## src/rtl/sync_byte_fifo.sv

```systemverilog
// Single-clock byte FIFO with registered (non-fall-through) read port.
// Pointers carry an extra wrap bit so full and empty come straight from pointer compare.
module sync_byte_fifo #(
  parameter int DATA_WIDTH = 8,
  parameter int DEPTH      = 16,
  parameter int ADDR_WIDTH = 4
) (
  input  logic                  clk,
  input  logic                  srst,
  input  logic [DATA_WIDTH-1:0] din,
  input  logic                  wr_en,
  input  logic                  rd_en,
  output logic [DATA_WIDTH-1:0] dout,
  output logic                  full,
  output logic                  empty
);

  logic [DATA_WIDTH-1:0] r_mem [DEPTH];
  logic [ADDR_WIDTH:0]   r_wr_ptr, r_rd_ptr;
  logic [DATA_WIDTH-1:0] r_dout;
  logic                  w_wa, w_ra;

  // Flags depend only on registered pointers, never on the request inputs.
  assign empty = (r_wr_ptr == r_rd_ptr);
  assign full  = (r_wr_ptr[ADDR_WIDTH] != r_rd_ptr[ADDR_WIDTH]) &&
                 (r_wr_ptr[ADDR_WIDTH-1:0] == r_rd_ptr[ADDR_WIDTH-1:0]);
  assign dout  = r_dout;

  assign w_wa = wr_en & ~full;
  assign w_ra = rd_en & ~empty;

  // Storage is left uninitialised by reset.
  always_ff @(posedge clk) begin
    if (w_wa) r_mem[r_wr_ptr[ADDR_WIDTH-1:0]] <= din;
  end

  always_ff @(posedge clk or posedge srst) begin
    if (srst) begin
      r_wr_ptr <= '0;
      r_rd_ptr <= '0;
      r_dout   <= '0;
    end else begin
      if (w_wa) r_wr_ptr <= r_wr_ptr + 1'b1;
      if (w_ra) begin
        r_dout   <= r_mem[r_rd_ptr[ADDR_WIDTH-1:0]];
        r_rd_ptr <= r_rd_ptr + 1'b1;
      end
    end
  end

endmodule

```

## config.mk

```make
export PLATFORM = ihp-sg13g2
export DESIGN_NAME = sync_byte_fifo
export DESIGN_NICKNAME = d
export VERILOG_FILES = /design/src/rtl/sync_byte_fifo.sv
export SDC_FILE = /design/constraint.sdc
export NUM_CORES = 1
export LEC_CHECK = 0
export BUFFER_PORTS_ARGS = -buffer_cell sg13g2_buf_2
export CORE_MARGIN = 18
export CORE_UTILIZATION = 35
export CTS_BUF_LIST = sg13g2_buf_16
export DETAILED_ROUTE_END_ITERATION = 7
export PLACE_DENSITY_LB_ADDON = 0.15
export SKIP_CTS_REPAIR_TIMING = 1
export SLEW_MARGIN = 20
export SYNTH_ARGS = -nofsm -noshare
export SYNTH_HDL_FRONTEND = slang
export SYNTH_SLANG_ARGS = --single-unit
export TNS_END_PERCENT = 1
```

## constraint.sdc

```tcl
create_clock -name clk -period 1.7 [get_ports clk]
set_clock_uncertainty 0.1 [all_clocks]
set_input_delay 0.17 -clock clk [delete_from_list [all_inputs] [get_ports clk]]
set_output_delay 0.17 -clock clk [all_outputs]
set_load 0.005 [all_outputs]
```

## ihp-sg13g2_excerpts/config.mk

```make
# Some lines of ihp-sg13g2/config.mk
# A value set with ?= is a default, which the design's own settings replace.
export DONT_USE_CELLS += \
sg13g2_lgcp_1 \
sg13g2_sighold \
sg13g2_slgcp_1 \
sg13g2_dfrbp_2
export CORE_MARGIN ?= 17.5
export PLACE_DENSITY ?= 0.65
export MIN_ROUTING_LAYER    ?= Metal2
export MAX_ROUTING_LAYER    ?= Metal5
```

## ihp-sg13g2_excerpts/tech.lef

```lef
# Some lines of ihp-sg13g2/lef/sg13g2_tech.lef
LAYER Metal1
  TYPE ROUTING ;
  DIRECTION HORIZONTAL ;
  PITCH 0.42 ;
  WIDTH 0.16 ;
END Metal1
LAYER Metal2
  TYPE ROUTING ;
  DIRECTION VERTICAL ;
  PITCH 0.48 ;
  WIDTH 0.20 ;
END Metal2
LAYER Metal3
  TYPE ROUTING ;
  DIRECTION HORIZONTAL ;
  PITCH 0.42 ;
  WIDTH 0.20 ;
END Metal3
LAYER Metal4
  TYPE ROUTING ;
  DIRECTION VERTICAL ;
  PITCH 0.48 ;
  WIDTH 0.20 ;
END Metal4
LAYER Metal5
  TYPE ROUTING ;
  DIRECTION HORIZONTAL ;
  PITCH 0.42 ;
  WIDTH 0.20 ;
END Metal5
# Some lines of ihp-sg13g2/lef/sg13g2_stdcell.lef
SITE CoreSite
  CLASS CORE ;
  SIZE 0.48 BY 3.78 ;
END CoreSite
```

## ihp-sg13g2_excerpts/setRC.tcl

```tcl
# Some lines of ihp-sg13g2/setRC.tcl
# kohm/um and pF/um, for estimates until the routed wires are extracted.
set_layer_rc -layer Metal2 -resistance 2.53519E-03 -capacitance 1.69121E-04
set_layer_rc -layer Metal3 -resistance 1.54329E-03 -capacitance 1.82832E-04
set_layer_rc -layer Metal4 -resistance 6.31424E-04 -capacitance 1.66454E-04
set_layer_rc -layer Metal5 -resistance 6.84051E-04 -capacitance 8.57431E-05
set_wire_rc -signal -resistance 2.07259E-03 -capacitance 1.73072E-04
set_wire_rc -clock -resistance 2.48603E-03 -capacitance 1.44812E-04
```

## ihp-sg13g2_excerpts/cells.lib

```liberty
/* An excerpt, not the whole library; the values are those that the flow read. Cells: for some kinds
   of gate, the type with the most instances after synthesis of run 1. It also covers part of the
   worst setup path after layout of run 1. Delay tables are given for some arcs of that path. Of an
   arc's conditions, only those that set its delay on the path are kept. The other tables are
   samples, cut to their first index points. Everything else is left out. */
/* ihp-sg13g2/lib/sg13g2_stdcell_typ_1p20V_25C.lib */
library (sg13g2_stdcell_typ_1p20V_25C) {
  delay_model : table_lookup;
  capacitive_load_unit (1,pf);
  leakage_power_unit : "1pW";
  time_unit : "1ns";
  voltage_unit : "1V";
  nom_temperature : 25;
  nom_voltage : 1.2;
  operating_conditions (sg13g2_stdcell_typ_1p20V_25C) {
    process : 1;
    temperature : 25;
    voltage : 1.2;
  }
  power_lut_template (POWER_7x7ds1) {
    variable_1 : input_transition_time;
    variable_2 : total_output_net_capacitance;
  }
  lu_table_template (TIMING_DELAY_7x7ds1) {
    variable_1 : input_net_transition;
    variable_2 : total_output_net_capacitance;
  }
  power_lut_template (passive_POWER_7x1ds1) {
    variable_1 : input_transition_time;
  }
  cell (sg13g2_buf_1) {
    area : 7.2576;
    cell_leakage_power : 110.317;
    pin (X) {
      direction : "output";
      function : "A";
    }
    pin (A) {
      direction : "input";
      capacitance : 0.00226339;
    }
  }
  cell (sg13g2_dfrbpq_1) {
    area : 48.9888;
    cell_leakage_power : 510.516;
    pin (Q) {
      direction : "output";
      function : "IQ";
    }
    pin (CLK) {
      direction : "input";
      capacitance : 0.00276968;
      internal_power () {
        rise_power (passive_POWER_7x1ds1) {
          index_1 ("0.0186, 0.0966");
          values ( \
            "0.0110468, 0.0106605" \
          );
        }
      }
    }
    pin (D) {
      direction : "input";
      capacitance : 0.00141962;
    }
    pin (RESET_B) {
      direction : "input";
      capacitance : 0.00508666;
    }
    ff (IQ,IQN) {
      clear : "RESET_B'";
      clocked_on : "CLK";
      next_state : "D";
    }
  }
  cell (sg13g2_mux2_1) {
    area : 18.144;
    cell_leakage_power : 246.339;
    pin (X) {
      direction : "output";
      function : "(!S*A0)+(S*A1)";
      timing () {
        related_pin : "S";
        timing_sense : negative_unate;
        timing_type : combinational;
        when : "(A0 * !A1)";
        cell_fall (TIMING_DELAY_7x7ds1) {
          index_1 ("0.0186, 0.0966, 0.174, 0.3294, 0.6408, 1.263, 2.5074");
          index_2 ("0.001, 0.0234, 0.039, 0.0648, 0.108, 0.18, 0.3");
          values ( \
            "0.138607, 0.204684, 0.240811, 0.299048, 0.395457, 0.555442, 0.821987", \
            "0.171992, 0.237997, 0.274246, 0.332492, 0.428918, 0.58914, 0.855724", \
            "0.193266, 0.259153, 0.295551, 0.353757, 0.450214, 0.610351, 0.876965", \
            "0.223782, 0.289763, 0.326061, 0.384371, 0.480781, 0.640974, 0.90745", \
            "0.268417, 0.334422, 0.370815, 0.429111, 0.525507, 0.685743, 0.952196", \
            "0.330238, 0.396961, 0.433315, 0.491585, 0.588106, 0.748273, 1.01484", \
            "0.412935, 0.481315, 0.517845, 0.576458, 0.672935, 0.833431, 1.0999" \
          );
        }
      }
      internal_power () {
        related_pin : "S";
        rise_power (POWER_7x7ds1) {
          index_1 ("0.0186, 0.0966, 0.174");
          index_2 ("0.001, 0.0234, 0.039");
          values ( \
            "0.00907677, 0.00945737, 0.00948487", \
            "0.00898543, 0.00934673, 0.00940513", \
            "0.00895423, 0.00924473, 0.00930633" \
          );
        }
      }
    }
    pin (A0) {
      direction : "input";
      capacitance : 0.00278055;
    }
    pin (A1) {
      direction : "input";
      capacitance : 0.00288461;
    }
    pin (S) {
      direction : "input";
      capacitance : 0.00505031;
    }
  }
  cell (sg13g2_nand3_1) {
    area : 9.072;
    cell_leakage_power : 87.1848;
    pin (Y) {
      direction : "output";
      function : "!(A*B*C)";
    }
    pin (A) {
      direction : "input";
      capacitance : 0.00287977;
    }
    pin (B) {
      direction : "input";
      capacitance : 0.00300949;
    }
    pin (C) {
      direction : "input";
      capacitance : 0.00297917;
    }
  }
  cell (sg13g2_nor2_1) {
    area : 7.2576;
    cell_leakage_power : 82.9235;
    pin (Y) {
      direction : "output";
      function : "!(A+B)";
    }
    pin (A) {
      direction : "input";
      capacitance : 0.00304068;
    }
    pin (B) {
      direction : "input";
      capacitance : 0.00291906;
    }
  }
  cell (sg13g2_xnor2_1) {
    area : 14.5152;
    pin (Y) {
      direction : "output";
      function : "!(A^B)";
      timing () {
        related_pin : "A";
        timing_sense : positive_unate;
        timing_type : combinational;
        when : "B";
        cell_fall (TIMING_DELAY_7x7ds1) {
          index_1 ("0.0186, 0.0966, 0.174, 0.3294, 0.6408, 1.263, 2.5074");
          index_2 ("0.001, 0.0234, 0.039, 0.0648, 0.108, 0.18, 0.3");
          values ( \
            "0.071193, 0.16795, 0.232227, 0.338121, 0.51493, 0.809684, 1.30039", \
            "0.106734, 0.203694, 0.26812, 0.374088, 0.551458, 0.84564, 1.33683", \
            "0.130174, 0.227612, 0.291968, 0.397946, 0.575111, 0.869976, 1.36067", \
            "0.163839, 0.262362, 0.326809, 0.43271, 0.609731, 0.904456, 1.39557", \
            "0.210486, 0.31224, 0.376005, 0.482153, 0.658833, 0.953468, 1.44452", \
            "0.269102, 0.378545, 0.442499, 0.54727, 0.723865, 1.01858, 1.50942", \
            "0.341313, 0.465667, 0.529794, 0.635591, 0.811128, 1.10565, 1.59615" \
          );
        }
      }
    }
    pin (A) {
      direction : "input";
      capacitance : 0.00562179;
    }
    pin (B) {
      direction : "input";
      capacitance : 0.00508831;
    }
  }
}
```

# == Word level (Yosys, flattened, before mapping) ==
# Memories as Yosys holds them, arrays and structs flattened. A register that Yosys moved wholly into a read port is not among the register bits.
# Cells that the tools add are included.
# op_classes
eq_ne,3
order_cmp,0
n_bitwise,4
n_addsub,2
div,0
multipliers,0
muxes,2
reduce_logical,1
shift,0
# op_table
operator,count
"adder 5 x 1 -> 5 bit, second input constant",2
== test 5 bit,1
== test 4 bit,1
bitwise AND 1 bit,2
2-to-1 mux 1 bit,2
inverter 1 bit,2
logical AND 1 bit,1
inequality test 1 bit,1
# totals
n_memories,1
word_cells,15
ram_bits,128
out_inout_bits,10
register_bits,10
mem_bits_ro,0
latchBits,0
in_bits,12
# mem_list
memory,words,word_bits,read_ports,rd_clocked_by_memory_dff,write_ports,line,rtl
r_mem,16,8,1,1,1,18,logic [DATA_WIDTH-1:0] r_mem [DEPTH];

# == Logic depth before layout (Yosys ltp) ==
# Gate-level depths: netlist of run 1.
# depth
depth_word,6
ltp_mapped,8

# == Worst setup path before layout of run 1 ==
# OpenSTA, ideal clock, no wires.
# synth_timing
path_type,flip-flop to flip-flop
from,reg r_rd_ptr[1]
to,mem r_mem[12][0]
setup_time_ns,0.122
slack_ns,0.422
path_stages_with_launch,9
arrival_time_ns,1.055
period_less_slack_ns,1.278
cell_sequence,dfrbpq_1 > buf_8 > xnor2_1 > and4_1 > a21oi_2 > buf_8 > and4_1 > buf_8 > mux2_1
# synth_between
elab_chain_cells,6
# synth_rtl
element,line,rtl
from (decl),19,"logic [ADDR_WIDTH:0] r_wr_ptr, r_rd_ptr;"
from (signal assigned),46,r_rd_ptr <= r_rd_ptr + 1'b1;
== test 4 bit,26,(r_wr_ptr[ADDR_WIDTH-1:0] == r_rd_ptr[ADDR_WIDTH-1:0]);
logical AND 1 bit,25,assign full = (r_wr_ptr[ADDR_WIDTH] != r_rd_ptr[ADDR_WIDTH]) &&
inverter 1 bit,29,assign w_wa = wr_en & ~full;
bitwise AND 1 bit,29,
2-to-1 mux 1 bit,34,if (w_wa) r_mem[r_wr_ptr[ADDR_WIDTH-1:0]] <= din;
2-to-1 mux 1 bit (implied by the code),34,
to (decl),18,
# No other way between the ends.

# == Worst setup path after layout of run 1 ==
# layout_timing
from,reg r_rd_ptr[2]
to,mem r_mem[12][2]
# Same word-level chain as after synthesis.

# == The excerpt's cells in the synthesized netlist of run 1 ==
# synth_cells_by_type
cell,count,area_um2
mux2_1,148,2685.3
dfrbpq_1,146,7152.4
nor2_1,24,174.2
buf_1,23,166.9
nand3_1,16,145.2
xnor2_1,13,188.7
other types (19),118,2031.8
all cells,488,12544.5

# == Worst setup path after layout of run 1, arc by arc ==
# Extracted parasitics: loads include the wires, and delays are computed at the effective capacitance, not at the whole load.
# layout_path_start
path_type,flip-flop to flip-flop
launch_clk_at_ns,0.2836
# layout_path_arcs
cell,arc,edges,input_wire_delay_ns,in_slew_ns,load_cap_pF,cell_delay_ns
dfrbpq_1,CLK -> Q,rise -> fall,0.0000,0.0200,0.0204,0.2022
xnor2_1,A -> Y,fall -> fall,0.0003,0.0702,0.0084,0.1268
and4_1,A -> X,fall -> fall,0.0001,0.0713,0.0122,0.1166
a21oi_2,A1 -> Y,fall -> rise,0.0002,0.0504,0.0411,0.1738
buf_1,A -> X,rise -> rise,0.0008,0.1913,0.0239,0.1755
and4_1,C -> X,rise -> rise,0.0002,0.1043,0.0057,0.1837
buf_2,A -> X,rise -> rise,0.0001,0.0499,0.0673,0.1696
mux2_1,S -> X,rise -> fall,0.0018,0.1432,0.0048,0.1959
# layout_path_end
arrival_time_ns,1.6314
t_required_ns,1.7615
slack_ns,0.1302

==> results of run 1 <==
-- critical path, delay by kind of cell (launching register included) --
kind / cells / cell delay [ns]
mux: 1 / 0.20
flops: 1 / 0.20
compound gates: 1 / 0.17
simple gates: 2 / 0.30
buf+inv: 2 / 0.35
xor+xnor: 1 / 0.13
-- worst max path at each step --
stage / from / end / slack [ns]
6_report: r_rd_ptr[2]$_DFFE_PP0P_ / r_mem[12][2]$_DFFE_PP_ / 0.13
5_1_grt: r_rd_ptr[1]$_DFFE_PP0P_ / dout[3]$_DFFE_PP0P_ / 0.004
4_1_cts: r_wr_ptr[1]$_DFFE_PP0P_ / r_mem[8][4]$_DFFE_PP_ / 0.005
3_5_place_dp: r_wr_ptr[1]$_DFFE_PP0P_ / r_mem[8][4]$_DFFE_PP_ / 0.02
3_3_place_gp: r_wr_ptr[1]$_DFFE_PP0P_ / r_mem[8][2]$_DFFE_PP_ / 0.08
2_1_floorplan: r_rd_ptr[1]$_DFFE_PP0P_ / r_mem[12][0]$_DFFE_PP_ / 0.42
-- cell usage in the layout, fill, tap and decap left out --
master         Yosys  final
buf_4             18      3
and2_1             2      2
nand4_1            5      5
buf_1             23     46
a21oi_2            1      1
dfrbpq_2           0      1
mux4_1            26     26
nand3_1           16     16
tiehi              1    128
a22oi_1            8      8
dfrbpq_1         146    145
a21oi_1            7      7
dlygate4sd3_1      0      3
inv_1              4     18
and4_1             2      2
mux2_1           148    148
xnor2_1           13     13
nor2b_1            5      5
xor2_1             3      3
nand2b_1           7      7
o21ai_1            6      6
nor2_1            24     24
buf_2              9     38
or2_1              1      1
nand2_1            6      6
and3_1             2      2
buf_16             0     49
-- kinds of logic (layout without fill, tap and decap cells) --
group | after synthesis | after routing | share of synthesized area [%]
and+or+nand+nor | 70 | 70 | 4.85
muxes | 174 | 174 | 29.3
xor gates and xnor gates | 16 | 16 | 1.85
other | 1 | 128 | 0.0579
AOI/OAI and AO/OA | 22 | 22 | 1.75
DFF | 146 | 146 | 57.0
buffers and inverters | 59 | 157 | 5.18
-- synthesized netlist by cell type (2+ instances only) --
library cell	count
mux2_1	148
dfrbpq_1	146
mux4_1	26
nor2_1	24
buf_1	23
buf_4	18
nand3_1	16
xnor2_1	13
buf_2	9
a22oi_1	8
a21oi_1	7
nand2b_1	7
nand2_1	6
o21ai_1	6
buf_8	5
nand4_1	5
nor2b_1	5
inv_1	4
xor2_1	3
and2_1	2
and3_1	2
and4_1	2
-- stage by stage --
step	setup slack, ns	std cells	instance area [um2]	hold slack [ns]	util [%]
after floorplan	0.422	615	13500	0.186	-
after global placement	0.0822	645	13500	0.204	38.7
after global routing	0.00413	713	15900	0.0110	45.5
after CTS	0.00485	708	15800	-0.0245	45.3
after detailed placement	0.0161	645	13500	0.210	38.7
final	0.130	713	15900	0.0229	45.5
-- power groups by stage --
stage	registers, uW	clock network [uW]	logic (uW)
2_1_floorplan	7340	0	3190
3_3_place_gp	7560	0	3820
3_5_place_dp	7600	0	3840
4_1_cts	7570	5720	3870
5_1_grt	7690	5880	4190
6_report	7540	5660	3840
-- flip-flops by register name, summed over array words and instances (netlist names) --
register / cells
dout: 8
r_mem: 128
r_wr_ptr: 5
r_rd_ptr: 5
-- cell type report --
type | count | area (um2)
clock inverters | 14 | 76.2
fillers | 1952 | 19000
tie cells | 128 | 929
flip-flops and latches | 146 | 7150
multi-input cells | 282 | 4740
clock buffers | 49 | 2220
inverters | 4 | 21.8
repair buffers | 90 | 771
-- metal layers --
layer | vias up | GRT usage (%) | part of all wire [%]
Metal3 | 31 | 9.79 | 45
Metal1 | 2197 | - | -
Metal4 | 0 | 0 | 0.69
Metal2 | 1900 | 14.4 | 55
Metal5 | - | 0 | 0
==> impl_metrics.json, run 1 <==
{
  "die_x_um": 225,
  "yosys.area.top_type_share_pct": 57.0,
  "dieArea_um2": 50800,
  "crit_path_max_fanout": 8,
  "synthesis.area_um2": 12500,
  "cap_violations": 0,
  "ios": 22,
  "whs_endpoint": "r_mem[7][2]$_DFFE_PP_",
  "finalCritPeriodShare_pct": 92.3,
  "crit_arrival_ns": 1.63,
  "layout_min_cycle_time_ns": 1.57,
  "clkPwrFrac_pct": 33.2,
  "row_count": 49,
  "hold_path_class": "in -> reg",
  "coreArea_um2": 34900,
  "vdd_drop_max_uv": 12300,
  "cts_buffers": 49,
  "p_switching_uw": 3600,
  "drive_above_1_share_pct": 12.9,
  "cts_tree": "done",
  "seq_power_share_pct": 44.2,
  "swShare_pct": 21.1,
  "rr_worst_depth": 7,
  "syn_inst": 488,
  "rsz0062_at_grt": "no",
  "cts.sinks": 146,
  "drv_fanout": 1,
  "cp-start-kind": "flip-flop",
  "drtIter0Drc": 178,
  "clockBufferDepth": 3,
  "cpPeakStageDelay_ns": 0.20,
  "max_slew_margin_pct": 79.0,
  "grt_pass1_vias": 4552,
  "endpoint_kind": "flip-flop",
  "cts_root_buf": "buf_16",
  "finalHoldViolCount": 0,
  "hold_start": "din[2]",
  "grt-ovfl-total": 0,
  "postSynthRegisterBits": 146,
  "ant_nets": 0,
  "cp_data_required_time_ns": 1.76,
  "avgSynthCellArea_um2": 25.7,
  "htree_levels": 5,
  "synth_top_area_cell": "dfrbpq_1",
  "min_path_cells": 2,
  "path_class": "reg -> reg",
  "path_cells": "xnor2_1 -> and4_1 -> a21oi_2 -> buf_1 -> and4_1 -> buf_2 -> mux2_1",
  "start_util_pct": 35.9,
  "grt_max_degree": 17,
  "wl_metal4_um": 153,
  "area_growth_pct": 26.8,
  "tapCellCount": 0,
  "ys.flop_type": "dfrbpq_1",
  "drcViolationCount": 0,
  "ys_types": 25,
  "yosys_warnings": 1,
  "numPortBuffers": 21,
  "clkTransAtPathRegs_ns": 0.02,
  "drt-metal2-wl_um": 12100,
  "dr.pass1.iters": 4,
  "grt_pass1_wl_um": 33600,
  "setup_violations": 0,
  "status": "finished, violations left",
  "vias_per_cell": 5.79,
  "yosysSeqAreaShare_pct": 57.0,
  "fmax_mhz": 637,
  "tns_ns": 0,
  "cell_internal_pwr_uw": 13400,
  "die_h_um": 225,
  "wl_metal3_um": 9840,
  "final_max_slew_viol_count": 0,
  "failed_checks": "fanout limit",
  "place.gp.congestion": 0.456,
  "clkLatencyLatePin_ns": 0.28,
  "grt.total_usage_pct": 5.93,
  "r2r-end": "r_mem[12][2]$_DFFE_PP_",
  "total_power_uw": 17000,
  "power_density_nw_per_um2": 1070,
  "rrSetupSlack_ns": 0.13,
  "worstMarginPinSlew_ns": 0.526,
  "grt_antenna_before_repair": 0,
  "r2r_start": "r_rd_ptr[2]$_DFFE_PP0P_",
  "combPwrFrac_pct": 22.5,
  "cpMostUsedCell": "and4_1",
  "routed_wl_um": 22000,
  "synthTopCellsByArea": "dfrbpq_1 57%, mux2_1 21%, mux4_1 7.9%",
  "leakagePower_uw": 1.32,
  "hpwl_um": 15900,
  "nNetsFinal": 713,
  "num_antenna_cells": 0,
  "via_count": 4128,
  "wire_per_inst_um": 30.9,
  "critPathSlowestCell": "dfrbpq_1"
}
No activity file was read; power rests on OpenSTA's default activity.
==> run 2: changes to the inputs <==
--- a/config.mk
+++ b/config.mk
@@ -8,7 +8,7 @@
 export BUFFER_PORTS_ARGS = -buffer_cell sg13g2_buf_2
 export CORE_MARGIN = 18
 export CORE_UTILIZATION = 35
-export CTS_BUF_LIST = sg13g2_buf_16
+export CTS_BUF_LIST = sg13g2_buf_8
 export DETAILED_ROUTE_END_ITERATION = 7
 export PLACE_DENSITY_LB_ADDON = 0.15
 export SKIP_CTS_REPAIR_TIMING = 1
==> impl_metrics.json, run 2 (same netlist as run 1, synthesis figures left out) <==
{
  "drcViolationCount": 0,
  "wire_per_inst_um": 30.7,
  "p_switching_uw": 3240,
  "path_cells": "xnor2_1 -> and4_1 -> a21oi_2 -> buf_1 -> and4_1 -> buf_2 -> mux2_1",
  "area_growth_pct": 18.7,
  "clkPwrFrac_pct": 22.2,
  "clockBufferDepth": 3,
  "cpPeakStageDelay_ns": 0.21,
  "swShare_pct": 22.1,
  "tns_ns": 0,
  "start_util_pct": 35.9,
  "largest_reg_flops": 128,
  "hold_path_class": "in -> reg",
  "tapCellCount": 0,
  "nNetsFinal": 716,
  "dieArea_um2": 50800,
  "max_slew_margin_pct": 79.6,
  "failed_checks": "fanout limit",
  "place.gp.congestion": 0.456,
  "dp_slack_ns": 0.0161,
  "cpMostUsedCell": "and4_1",
  "cell_internal_pwr_uw": 11400,
  "fin_area_um2": 14900,
  "layout_common_cells": "148 x mux2_1, 145 x dfrbpq_1, 128 x tiehi",
  "die_x_um": 225,
  "finalHoldViolCount": 0,
  "power_density_nw_per_um2": 982,
  "clkLatencyLatePin_ns": 0.30,
  "setup_violations": 0,
  "grtUsagemetal3_pct": 9.83,
  "hold_slack_ns": 0.0134,
  "crit_arrival_ns": 1.67,
  "vias_per_cell": 5.77,
  "drive_above_1_share_pct": 12.8,
  "ios": 22,
  "clkTransAtPathRegs_ns": 0.03,
  "num_antenna_cells": 0,
  "place_area_um2": 13500,
  "cts.sinks": 146,
  "critPathSlowestCell": "dfrbpq_1",
  "grt-ovfl-total": 0,
  "crit_family": "buffers and inverters",
  "grt_max_degree": 17,
  "htree_levels": 5,
  "cts_root_buf": "buf_8",
  "endpoint_kind": "flip-flop",
  "die_h_um": 225,
  "fmax_mhz": 628,
  "cts_buffers": 49,
  "final_max_slew_viol_count": 0,
  "n_fill_cell": 2042,
  "cp_data_required_time_ns": 1.78,
  "cap_violations": 0,
  "vdd_drop_max_uv": 12300,
  "grt_pass1_vias": 4573,
  "worstMarginPinSlew_ns": 0.510,
  "top_usage_layer": "Metal2",
  "crit_path_max_fanout": 8,
  "drv_fanout": 1,
  "leakagePower_uw": 1.35,
  "layout_min_cycle_time_ns": 1.59,
  "metal4_usage_pct": 0,
  "coreArea_um2": 34900,
  "seq_power_share_pct": 51.5,
  "finalCritPeriodShare_pct": 93.6,
  "fin_ws_ns": 0.108,
  "path_class": "reg -> reg",
  "grt_pass1_wl_um": 33600,
  "cp-start-kind": "flip-flop",
  "rsz0062_at_grt": "no",
  "row_count": 49,
  "dr.pass1.iters": 4,
  "via_count": 4128,
  "status": "finished, violations left",
  "cts_tree": "done",
  "grt_util_metal2_pct": 14.4,
  "routed_wl_um": 22000,
  "combPwrFrac_pct": 26.3,
  "grt.total_usage_pct": 5.93,
  "path_buf_inv": 2,
  "numPortBuffers": 21,
  "hpwl_um": 15900,
  "drtIter0Drc": 203,
  "final_common_cell": "mux2_1",
  "ant_nets": 0,
  "grt_antenna_before_repair": 0
}
[run 2: cell count changes in the layout (fill, tap and decap cells not counted)]
cell / previous run / this run
buf_8: 0 / 49
dlygate4sd3_1: 3 / 6
buf_16: 49 / 0
[run 2: stage by stage]
step / power (uW) / cells / utilization [%]
global placement: 11400 / 645 / 38.7
finish: 14600 / 716 / 42.6
CTS: 14700 / 708 / 42.2
global route: 15300 / 716 / 42.6
floorplan: 10500 / 615 / -
detailed placement: 11400 / 645 / 38.7
[run 2: worst register-to-register path: cells and delay by family (launching register included)]
kind	cells	stage delay (ns)
AO/OA/AOI/OAI	1	0.18
multiplexers	1	0.20
flip-flops	1	0.21
buffers and inverters	2	0.36
AND/OR/NAND/NOR	2	0.30
XOR/XNOR	1	0.13
[run 2: per-layer routing]
metal   part of all wire [%]  routed length (um)
Metal4                  0.75                 164
Metal2                    55               12000
Metal3                    45                9810
Metal5                     0                   0
[run 2: layout make-up]
| cell class | count | area, um2 | share of cell area (%) |
|---|---|---|---|
| Clock buffer | 49 | 1160 | 7.76 |
| Clock inverter | 14 | 76.2 | 0.512 |
| Tie cell | 128 | 929 | 6.24 |
| Timing Repair Buffer | 93 | 820 | 5.51 |
| Inverter | 4 | 21.8 | 0.146 |
| Multi-Input combinational cell | 282 | 4740 | 31.8 |
| Sequential cell | 146 | 7150 | 48.0 |
[run 2: worst paths after layout]
check / endpoint / from / slack (ns) / depth (start not counted)
max in group asynchronous: dout[0]$_DFFE_PP0P_ / srst / 1.11 / 3
setup reg to reg: r_mem[12][2]$_DFFE_PP_ / r_rd_ptr[2]$_DFFE_PP0P_ / 0.11 / 7
hold reg to reg: r_wr_ptr[1]$_DFFE_PP0P_ / r_wr_ptr[1]$_DFFE_PP0P_ / 0.21 / 1
setup / recovery: r_mem[12][2]$_DFFE_PP_ / r_rd_ptr[2]$_DFFE_PP0P_ / 0.11 / 7
min in group asynchronous: r_rd_ptr[2]$_DFFE_PP0P_ / srst / 0.07 / 2
hold / removal: r_mem[0][5]$_DFFE_PP_ / din[5] / 0.01 / 2
[run 2: power groups by stage]
stage / registers (uW) / clock network, uW / logic [uW]
final: 7540 / 3240 / 3840
after CTS: 7570 / 3290 / 3870
after floorplan: 7340 / 0 / 3190
after global placement: 7560 / 0 / 3820
after detailed placement: 7600 / 0 / 3840
after global routing: 7680 / 3450 / 4200
==> run 3: changes to the inputs <==
==> constraint.sdc (replaced) <==
create_clock -name clk -period 1.8 [get_ports clk]
set_clock_uncertainty 0.1 [all_clocks]
set_input_delay 0.18 -clock clk [delete_from_list [all_inputs] [get_ports clk]]
set_output_delay 0.18 -clock clk [all_outputs]
set_load 0.005 [all_outputs]
==> impl_metrics.json, run 3 (same netlist as run 1, synthesis figures left out) <==
{
  "clkPwrFrac_pct": 22.2,
  "layout_common_cells": "148 x mux2_1, 145 x dfrbpq_1, 128 x tiehi",
  "dr.pass1.iters": 4,
  "clkLatencyLatePin_ns": 0.30,
  "layout_min_cycle_time_ns": 1.70,
  "rsz0062_at_grt": "yes",
  "hold_slack_ns": 0.0411,
  "vdd_drop_max_uv": 7610,
  "final_max_slew_viol_count": 0,
  "failed_checks": "fanout limit",
  "grt_pass1_vias": 4577,
  "max_slew_margin_pct": 74.9,
  "fmax_mhz": 589,
  "crit_path_max_fanout": 8,
  "cap_violations": 0,
  "swShare_pct": 22.0,
  "cts.sinks": 146,
  "place_area_um2": 13400,
  "fin_ws_ns": 0.102,
  "grt.total_usage_pct": 5.85,
  "min_path_cells": 2,
  "leakagePower_uw": 1.36,
  "path_class": "reg -> reg",
  "cts_buffers": 49,
  "p_switching_uw": 3040,
  "seq_power_share_pct": 51.6,
  "tapCellCount": 0,
  "via_count": 4059,
  "vias_per_cell": 5.77,
  "total_power_uw": 13800,
  "die_h_um": 225,
  "die_x_um": 225,
  "start_util_pct": 35.9,
  "ios": 22,
  "cp_data_required_time_ns": 1.88,
  "hpwl_um": 15800,
  "worstMarginPinSlew_ns": 0.629,
  "crit_arrival_ns": 1.78,
  "status": "finished, violations left",
  "final_cells": 704,
  "fin_area_um2": 14800,
  "dp_slack_ns": 0.0222,
  "dpl.cell_count": 635,
  "drv_fanout": 1,
  "dieArea_um2": 50800,
  "row_count": 49,
  "ant_nets": 0,
  "cell_internal_pwr_uw": 10800,
  "cts_tree": "done",
  "place.gp.congestion": 0.458,
  "cts_root_buf": "buf_8",
  "rr_worst_depth": 7,
  "hold_path_class": "in -> reg",
  "clockBufferDepth": 3,
  "final_common_cell": "mux2_1",
  "power_density_nw_per_um2": 932,
  "finalHoldViolCount": 0,
  "n_fill_cell": 2037,
  "combPwrFrac_pct": 26.3,
  "setup_violations": 0,
  "nNetsFinal": 704,
  "coreArea_um2": 34900,
  "cp-start-kind": "flip-flop",
  "drtIter0Drc": 150,
  "largest_reg_flops": 128,
  "drcViolationCount": 0,
  "htree_levels": 5,
  "finalCritPeriodShare_pct": 94.3,
  "endpoint_kind": "flip-flop",
  "num_antenna_cells": 0,
  "area_growth_pct": 17.9,
  "grt_antenna_before_repair": 0,
  "wire_per_inst_um": 30.6,
  "numPortBuffers": 21,
  "routed_wl_um": 21500,
  "drive_above_1_share_pct": 11.8,
  "grt_pass1_wl_um": 33300,
  "grt_max_degree": 17,
  "grt-ovfl-total": 0,
  "clkTransAtPathRegs_ns": 0.03
}
[run 3: final timing paths]
kind | startpoint | endpoint | slack [ns]
min in group asynchronous | srst | r_rd_ptr[2]$_DFFE_PP0P_ | 0.14
min reg2reg | r_wr_ptr[4]$_DFFE_PP0P_ | r_wr_ptr[4]$_DFFE_PP0P_ | 0.21
min | din[4] | r_mem[2][4]$_DFFE_PP_ | 0.04
max reg2reg | r_rd_ptr[3]$_DFFE_PP0P_ | r_mem[3][2]$_DFFE_PP_ | 0.10
max in group asynchronous | srst | dout[0]$_DFFE_PP0P_ | 1.15
max | r_rd_ptr[3]$_DFFE_PP0P_ | r_mem[3][2]$_DFFE_PP_ | 0.10
[run 3: per-stage QoR]
stage,setup TNS (ns),util (%)
after floorplan,0,-
after global placement,-0.00524,38.4
after detailed placement,0,38.4
after CTS,-0.0423,42.0
after global routing,-1.16,42.3
final,0,42.3
[run 3: layout make-up]
type                       instances  area (um2)  area share [%]
sequential                       146        7150            48.4
multi-input combinational        282        4740            32.1
clock buffer                      49        1160            7.81
tie                              128         929            6.28
timing repair buffer              81         713            4.82
clock inverter                    14        76.2           0.515
inverter                           4        21.8           0.147
[run 3: metal layers]
| metal | vias up | track usage [%] | wire length [um] |
|---|---|---|---|
| Metal1 | 2173 | - | - |
| Metal2 | 1839 | 14.3 | 11800 |
| Metal3 | 47 | 9.58 | 9490 |
| Metal4 | 0 | 0 | 201 |
| Metal5 | - | 0 | 0 |
[run 3: power groups by stage]
stage / Clock [uW] / Sequential, uW / Combinational [uW]
after detailed placement: 0 / 7170 / 3630
after floorplan: 0 / 6930 / 3010
after global placement: 0 / 7130 / 3600
final: 3060 / 7110 / 3630
after CTS: 3100 / 7130 / 3660
after global routing: 3270 / 7240 / 3980
[run 3: critical path: stages, from the launching register on]
cell and delay (ns):
dfrbpq_1 0.18, xnor2_1 0.11, and4_1 0.13, a21oi_2 0.15, buf_8 0.13, buf_1 0.08, nand3_1 0.45, mux2_1 0.24
